**src/rtl/loader_pkg.sv**
```systemverilog
// Shared types and constants for the UART program loader.
package loader_pkg;

  typedef enum logic [1:0] {
    IDLE  = 2'd0,
    COUNT = 2'd1,
    DATA  = 2'd2,
    CHECK = 2'd3
  } loader_state_t;

  localparam int          BYTE_WIDTH_DEF = 8;
  localparam int          DATA_WIDTH_DEF = 32;
  localparam logic [7:0]  SYNC_BYTE      = 8'hA5;
  localparam int          BYTES_PER_WORD = DATA_WIDTH_DEF / BYTE_WIDTH_DEF;

  // Running frame checksum: XOR of every payload byte.
  function automatic logic [7:0] chk_update(input logic [7:0] chk, input logic [7:0] data);
    return chk ^ data;
  endfunction

endpackage

```
**src/rtl/uart_program_loader.sv**
```systemverilog
// Decodes a framed program image from the UART receiver, packs payload bytes
// little-endian into memory words, writes them to instruction memory and
// releases the core from reset only after a frame with a good checksum.
module uart_program_loader
  import loader_pkg::*;
#(
  parameter int         BYTE_WIDTH     = 8,
  parameter int         DATA_WIDTH     = 32,
  parameter int         ADDR_WIDTH     = 8,
  parameter logic [7:0] SYNC           = SYNC_BYTE,
  parameter int         TIMEOUT_CYCLES = 1_000_000
) (
  input  logic                  clk,
  input  logic                  arst_n,
  input  logic                  rx_done,
  input  logic [BYTE_WIDTH-1:0] rx_data,
  output logic                  mem_we,
  output logic [ADDR_WIDTH-1:0] mem_addr,
  output logic [DATA_WIDTH-1:0] mem_wdata,
  output logic                  load_busy,
  output logic                  load_done,
  output logic                  load_error,
  output logic                  core_hold
);

  localparam int BPW    = DATA_WIDTH / BYTE_WIDTH;
  localparam int BIDX_W = (BPW > 1) ? $clog2(BPW) : 1;
  localparam int TMO_W  = (TIMEOUT_CYCLES > 1) ? $clog2(TIMEOUT_CYCLES) : 1;

  loader_state_t          state_r;
  logic [BIDX_W-1:0]      byte_idx_r;
  logic [ADDR_WIDTH-1:0]  word_idx_r;
  logic [BYTE_WIDTH-1:0]  count_r;
  logic [7:0]             chk_r;
  logic [TMO_W-1:0]       tmo_r;
  logic [DATA_WIDTH-1:0]  word_r;
  logic                   mem_we_r;
  logic [ADDR_WIDTH-1:0]  mem_addr_r;
  logic [DATA_WIDTH-1:0]  mem_wdata_r;
  logic                   load_done_r;
  logic                   load_error_r;
  logic                   core_hold_r;

  logic                   tmo_hit_s;
  logic                   last_byte_s;
  logic                   last_word_s;
  logic [DATA_WIDTH-1:0]  word_next_s;

  // Frame-level decode helpers derived from the current registers and input byte.
  always_comb begin
    tmo_hit_s   = (tmo_r == TMO_W'(TIMEOUT_CYCLES - 1));
    last_byte_s = (byte_idx_r == BIDX_W'(BPW - 1));
    last_word_s = (word_idx_r == ADDR_WIDTH'(count_r - {{(BYTE_WIDTH-1){1'b0}}, 1'b1}));
    // First byte received ends up in the least-significant lane after BPW shifts.
    word_next_s = {rx_data, word_r[DATA_WIDTH-1:BYTE_WIDTH]};
  end

  // Loader FSM with word packer, checksum, inter-byte timeout and registered outputs.
  always_ff @(posedge clk or negedge arst_n) begin
    if (!arst_n) begin
      state_r      <= IDLE;
      byte_idx_r   <= '0;
      word_idx_r   <= '0;
      count_r      <= '0;
      chk_r        <= 8'h00;
      tmo_r        <= '0;
      word_r       <= '0;
      mem_we_r     <= 1'b0;
      mem_addr_r   <= '0;
      mem_wdata_r  <= '0;
      load_done_r  <= 1'b0;
      load_error_r <= 1'b0;
      core_hold_r  <= 1'b1;
    end else begin
      mem_we_r    <= 1'b0;
      load_done_r <= 1'b0;
      if ((state_r != IDLE) && !rx_done) begin
        // Waiting for the next byte inside a frame.
        if (tmo_hit_s) begin
          load_error_r <= 1'b1;
          state_r      <= IDLE;
          tmo_r        <= '0;
        end else begin
          tmo_r <= tmo_r + TMO_W'(1);
        end
      end else begin
        tmo_r <= '0;
        case (state_r)
          IDLE: begin
            if (rx_done && (rx_data == SYNC)) begin
              state_r      <= COUNT;
              load_error_r <= 1'b0;
              core_hold_r  <= 1'b1;
              chk_r        <= 8'h00;
              byte_idx_r   <= '0;
              word_idx_r   <= '0;
              count_r      <= '0;
              word_r       <= '0;
            end else begin
              state_r <= IDLE;
            end
          end
          COUNT: begin
            if (rx_data == '0) begin
              load_error_r <= 1'b1;
              state_r      <= IDLE;
            end else begin
              count_r <= rx_data;
              state_r <= DATA;
            end
          end
          DATA: begin
            word_r <= word_next_s;
            chk_r  <= chk_update(chk_r, rx_data);
            if (last_byte_s) begin
              mem_wdata_r <= word_next_s;
              mem_addr_r  <= word_idx_r;
              mem_we_r    <= 1'b1;
              byte_idx_r  <= '0;
              word_idx_r  <= word_idx_r + ADDR_WIDTH'(1);
              if (last_word_s) begin
                state_r <= CHECK;
              end else begin
                state_r <= DATA;
              end
            end else begin
              byte_idx_r <= byte_idx_r + BIDX_W'(1);
            end
          end
          CHECK: begin
            state_r <= IDLE;
            if (rx_data == chk_r) begin
              load_done_r <= 1'b1;
              core_hold_r <= 1'b0;
            end else begin
              load_error_r <= 1'b1;
            end
          end
          default: begin
            state_r <= IDLE;
          end
        endcase
      end
    end
  end

  assign mem_we     = mem_we_r;
  assign mem_addr   = mem_addr_r;
  assign mem_wdata  = mem_wdata_r;
  assign load_busy  = (state_r != IDLE);
  assign load_done  = load_done_r;
  assign load_error = load_error_r;
  assign core_hold  = core_hold_r;

endmodule

```
**config.mk**
```make
export PLATFORM = ihp-sg13g2
export DESIGN_NAME = uart_program_loader
export DESIGN_NICKNAME = d
export VERILOG_FILES = /design/src/rtl/loader_pkg.sv /design/src/rtl/uart_program_loader.sv
export SDC_FILE = /design/constraint.sdc
export NUM_CORES = 1
export LEC_CHECK = 0
export BUFFER_PORTS_ARGS = -buffer_cell sg13g2_buf_2
export CAP_MARGIN = 20
export CELL_PAD_IN_SITES_DETAIL_PLACEMENT = 1
export CELL_PAD_IN_SITES_GLOBAL_PLACEMENT = 2
export CORE_MARGIN = 20
export CORE_UTILIZATION = 30
export DETAILED_ROUTE_END_ITERATION = 7
export PLACE_DENSITY = 0.69
export SLEW_MARGIN = 20
export SYNTH_ARGS = -nofsm -noshare
export SYNTH_HDL_FRONTEND = slang
export SYNTH_SLANG_ARGS = --single-unit
```
**constraint.sdc**
```tcl
create_clock -name clk -period 2.1 [get_ports clk]
set_input_delay 0 -clock clk [delete_from_list [all_inputs] [get_ports clk]]
set_output_delay 0 -clock clk [all_outputs]
set_load 0.01 [all_outputs]
```
==> results of run 1 <==
[kinds of logic (layout without fill, tap and decap cells)]
group | Yosys count | count (layout) | synth area share (%)
compound gates | 73 | 73 | 7.02
flops | 116 | 116 | 56.7
xor+xnor | 34 | 34 | 4.93
mux | 53 | 53 | 9.62
buf+inv | 73 | 206 | 7.54
simple gates | 160 | 160 | 14.2
[worst min path at each step]
stage | start | end | slack (ns)
floorplan | arst_n | byte_idx_r[0] | 0.1
global placement | rx_done | word_r[9] | 0.22
detailed placement | arst_n | chk_r[3] | 0.23
CTS | arst_n | chk_r[6] | 0.23
global route | arst_n | chk_r[0] | 0.22
finish | arst_n | chk_r[6] | 0.24
[area by class of cell]
type | count | area [um^2]
sequential | 116 | 5680
fill | 2171 | 20400
clock buffer | 49 | 1500
clock inverter | 12 | 65.3
inverter | 37 | 201
multi-input combinational | 320 | 3580
timing repair buffer | 108 | 989
[per-layer routing]
metal | vias to the layer above | GRT usage (%)
Metal3 | 16 | 8.62
Metal5 | - | 0
Metal1 | 2077 | -
Metal2 | 1845 | 13.3
Metal4 | 0 | 0
[worst max-delay path: stages (launching register included)]
cell and delay, ns:
dfrbpq_1 0.24, nand2b_1 0.28, nor2_1 0.34, nand4_1 0.17, or4_1 0.27, a22oi_1 0.10
[power by group]
| group | total [W] | internal [W] | switching [W] |
|---|---|---|---|
| sequential | 0.00417 | 0.00387 | 0.000305 |
| clock | 0.00315 | 0.00227 | 0.000878 |
| combinational | 0.00121 | 0.000597 | 0.000611 |
| total | 0.00853 | 0.00673 | 0.00179 |
[metrics by stage]
step           area (um^2)  hold WS, ns  util, %  cells  setup WS (ns)
6_report             12000        0.237     37.1    642          0.587
5_1_grt              12000        0.223     37.1    642          0.446
4_1_cts              12000        0.225     37.1    642          0.555
3_5_place_dp         10300        0.233     31.8    571          0.581
3_3_place_gp         10300        0.218     31.8    571          0.605
2_1_floorplan        10000       0.0970        -    509          0.939
[sequential cells by signal, summed over array words and instances (netlist names)]
name / flops
state_r: 2
word_idx_r: 8
core_hold: 1
count_r: 8
tmo_r: 20
byte_idx_r: 2
mem_addr: 8
word_r: 24
load_done: 1
chk_r: 8
mem_we: 1
mem_wdata: 32
load_error: 1
[timing repair]
item / CTS / global route
hold endpoints to repair: 40 / 0
setup buffers: 0 / 0
hold buffers: 10 / 0
resized for setup: 0 / 0
[cells in the mapped netlist, drive strengths merged]
cell	instances	area, um^2
a22oi	9	97.6
nand3b	1	12.7
buf	36	553
mux2	53	963
xnor2	17	247
a21oi	9	81.6
or2	1	9.07
a221oi	2	29.0
inv	37	201
nand2b	6	54.4
or4	3	43.5
nor4	4	54.4
nand3	25	227
dfrbpq	116	5680
and2	15	136
and3	1	12.7
nor2b	7	63.5
nand2	26	192
and4	4	59.9
xor2	17	247
nor2	45	327
nor3	9	81.6
or3	2	25.4
o21ai	49	445
nand4	11	120
a21o	4	50.8
[layout by cell type (no fill, tap or decap), types with 4 or more instances in the layout]
cell type / synthesis / routed
dfrbpq_1: 116 / 116
buf_2: 9 / 59
mux2_1: 52 / 52
inv_1: 37 / 49
o21ai_1: 49 / 49
nor2_1: 45 / 45
buf_1: 13 / 38
buf_8: 9 / 33
nand3_1: 25 / 25
nand2_1: 25 / 25
xnor2_1: 17 / 17
xor2_1: 17 / 17
buf_16: 3 / 16
and2_1: 15 / 15
nand4_1: 11 / 11
dlygate4sd3_1: 0 / 10
nor3_1: 9 / 9
a21oi_1: 9 / 9
a22oi_1: 9 / 9
nor2b_1: 7 / 7
nand2b_1: 6 / 6
a21o_1: 4 / 4
==> out/results.ini, run 1 <==
[die]
die_h_um = 223
dieArea_mm2 = 0.0496
coreArea_mm2 = 0.0324
start_util_pct = 30.9
ios = 56
chipWidth_um = 223
rows = 47
taps = 0

[grt]
antenna_found_initial = 0
grt_overflow = 0
grt_pass1_vias = 4359
grt_pass1_wl_mm = 30.0
track_usage_pct = 5.35
grt_max_degree = 17

[sta]
fin_worst_skew_ns = 0.00618
rsz0062_at_grt = no
finalSetupTns_ns = 0
max_freq_mhz = 661
finalSetupViolations = 0
fanout_violations = 1
slew_viol_final = 0
relSlewSlack_pct = 79.9
final_hold_viol_count = 0
fin_crit_sh_pct = 72.0
worstMarginPinSlew_ns = 0.505
period_needed_ns = 1.51

[detailed_routing]
metal2Wirelength_mm = 10.6
wire_per_inst_um = 30.0
top_layer_used = Metal4
drt_iter0_drc = 128
via_count = 3938
ant_nets = 0
dr.pass1.iters = 4
vias_per_cell = 6.13
metal3_length_mm = 8.55
drc_errors = 0
wl_metal4_um = 94
routed_wl_mm = 19.3

[critical_path]
rr_endpoint = state_r[0]
worstPathMaxFanout = 8
crit_type = reg -> reg
crit_path_end_kind = flop
ff2ff_path_depth = 5
worstPathArrival_ns = 1.74
ff2ff_setup_slack_ns = 0.59
critPathLaunchType = flop
crit_end = state_r[0]
worstPathRequired_ns = 2.33
reg2reg_from = state_r[0]
startpoint = state_r[0]

[final_layout]
drive_gt1_share_pct = 17.6
fin_nets = 643
diodes = 0
syn_to_final_growth_pct = 20.0

[synthesis]
syn_nets = 520
syn-instance-count = 509
ys_types = 34
ys_warn_count = 1
ys_seq_area_share_pct = 56.7
ys_ff_latch = 116
syn-mean-instance-area_um2 = 19.7
syn_area_mm2 = 0.0100

[status]
violations = fanout limit
status = finished, violations left

[run]
drv_cap = 0

[clock_tree]
clk_pin_slew_ns = 0.02
cts_tree = done
h-tree-depth = 5
clk_latency_ns = 0.37
root_buffer = buf_8
cts_sinks = 116
clockBufferDepth = 3
cts_buffers = 49

[power]
power.total_w = 0.00853
ir_drop_v = 0.0128
powerDensity_mw_per_mm2 = 709
p_leak_nw = 1300

[worst_hold_path]
hp-class = in -> async

[placement]
dp_hpwl_mm = 14.1
numPortBuffers = 55
place.gp.congestion = 0.500

No activity file was read; power rests on OpenSTA's default activity.
==> run 2, diff against run 1 <==
--- a/config.mk
+++ b/config.mk
@@ -12,7 +12,7 @@
 export CORE_MARGIN = 20
 export CORE_UTILIZATION = 30
 export DETAILED_ROUTE_END_ITERATION = 7
-export PLACE_DENSITY = 0.69
+export PLACE_DENSITY = 0.71
 export SLEW_MARGIN = 20
 export SYNTH_ARGS = -nofsm -noshare
 export SYNTH_HDL_FRONTEND = slang
==> constraint.sdc (replaced) <==
create_clock -name clk -period 1.2 [get_ports clk]
set_input_delay 0 -clock clk [delete_from_list [all_inputs] [get_ports clk]]
set_output_delay 0 -clock clk [all_outputs]
set_load 0.01 [all_outputs]
==> out/results.ini, run 2 (synthesized netlist as in run 1, its figures left out) <==
[sta]
finalSetupTns_ns = 0
rsz0062_at_grt = yes
whs_ns = 0.0229
fin_crit_sh_pct = 95.2
setup_ws_ns = 0.0576
relSlewSlack_pct = 90.2
slew_viol_final = 0
fin_worst_skew_ns = 0.00750
final_hold_viol_count = 0
finalSetupViolations = 0
max_freq_mhz = 875
period_needed_ns = 1.14
worstMarginPinSlew_ns = 0.247
fanout_violations = 1

[die]
coreArea_mm2 = 0.0324
taps = 0
ios = 56
die_h_um = 223
rows = 47
chipWidth_um = 223
start_util_pct = 30.9
dieArea_mm2 = 0.0496

[clock_tree]
cts_sinks = 116
cts_tree = done
cts_buffers = 49
root_buffer = buf_8
clk_pin_slew_ns = 0.02
clk_latency_ns = 0.37
h-tree-depth = 5
clockBufferDepth = 3

[placement]
place_inst = 606
numPortBuffers = 55
place_ws_ns = -0.0280
place.gp.congestion = 0.496
dp_hpwl_mm = 14.6

[detailed_routing]
drt_iter0_drc = 92
drc_errors = 0
wl_metal4_um = 86
routed_wl_mm = 19.8
metal2Wirelength_mm = 10.8
dr.pass1.iters = 4
wire_per_inst_um = 29.1
vias_per_cell = 5.98
via_count = 4071
ant_nets = 0
metal3_length_mm = 8.92

[power]
powerDensity_mw_per_mm2 = 1210
ir_drop_v = 0.0122
p_leak_nw = 1280

[critical_path]
worstPathRequired_ns = 1.45
critPathLaunchType = primary input
worstPathArrival_ns = 1.39
worstPathMaxFanout = 6
crit_type = in -> reg
slowest_stage = dlygate4sd3_1
critPathMaxStageDelay_ns = 0.36
crit_path_end_kind = flop
path_depth = 9
cp_num_buf_inv = 5
cpMostUsedCell = buf_2
crit_chain = dlygate4sd3_1 > buf_2 > nor4_2 > buf_2 > nand4_1 > buf_1 > nand2_2 > buf_8 > o21ai_1
critical-path-top-delay-family = buffers and inverters
ff2ff_path_depth = 5

[status]
violations = fanout limit
status = finished, violations left

[final_layout]
largest_reg_flops = 32
diodes = 0
most-common-layout-cells = dfrbpq_1 (107), buf_2 (71), buf_1 (58)
layout_commonest_cell = dfrbpq_1
syn_to_final_growth_pct = 24.8
drive_gt1_share_pct = 22.6
stdcell_count = 681
fin_nets = 682

[worst_hold_path]
hp-class = in -> reg
holdPathStages = 4

[grt]
track_usage_pct = 5.54
grt_pass1_wl_mm = 31.4
grt_overflow = 0
antenna_found_initial = 0
grt_pass1_vias = 4585
grt_max_degree = 17

[run]
drv_cap = 0

==> run 2: per-layer routing <==
metal / track usage (%) / part of all wire (%)
Metal2: 13.5 / 55
Metal3: 9.07 / 45
Metal4: 0 / 0.43
Metal5: 0 / 0
==> run 2: final cells by class <==
class	instances	area, um^2
Inverter	37	201
Clock inverter	12	65.3
Sequential cell	116	5700
Timing Repair Buffer	147	1410
Clock buffer	49	1500
Fill cell	2184	19900
Multi-Input combinational cell	320	3620
==> run 2: final timing paths <==
path                                 start      endpoint  slack [ns]
max in group asynchronous           arst_n      chk_r[5]        0.48
worst max-delay path            rx_data[6]    word_r[12]        0.06
worst min-delay path            rx_data[7]      chk_r[7]        0.02
worst min register to register  load_error    load_error        0.28
min in group asynchronous           arst_n  mem_wdata[7]        0.24
worst max register to register    tmo_r[3]     tmo_r[15]        0.07
==> run 2: per-stage QoR <==
stage / util [%] / total power, W / instance area, um^2
4_1_cts: 38.2 / 0.0152 / 12400
3_5_place_dp: 33.0 / 0.00961 / 10700
6_report: 38.6 / 0.0151 / 12500
2_1_floorplan: - / 0.00868 / 10000
3_3_place_gp: 33.0 / 0.00951 / 10700
5_1_grt: 38.6 / 0.0158 / 12500
==> run 2: worst reg2reg max path, stage by stage (launching register included) <==
cell and delay, ns:
dfrbpq_1 0.19, and4_2 0.22, and4_2 0.20, nand4_1 0.16, xor2_1 0.15, nor2_1 0.08
==> run 2: power breakdown <==
| part | switching [W] | internal, W |
|---|---|---|
| Combinational | 0.00112 | 0.00116 |
| Clock | 0.00156 | 0.00397 |
| Sequential | 0.000511 | 0.00677 |
| Total | 0.00319 | 0.0119 |
==> run 2: what timing repair did <==
action,in CTS,in global routing
pin swaps,1,17
setup buffers,2,6
hold endpoints to repair,9,0
hold buffers,6,0
endpoints found under the setup margin,27,71
resized for setup,4,20
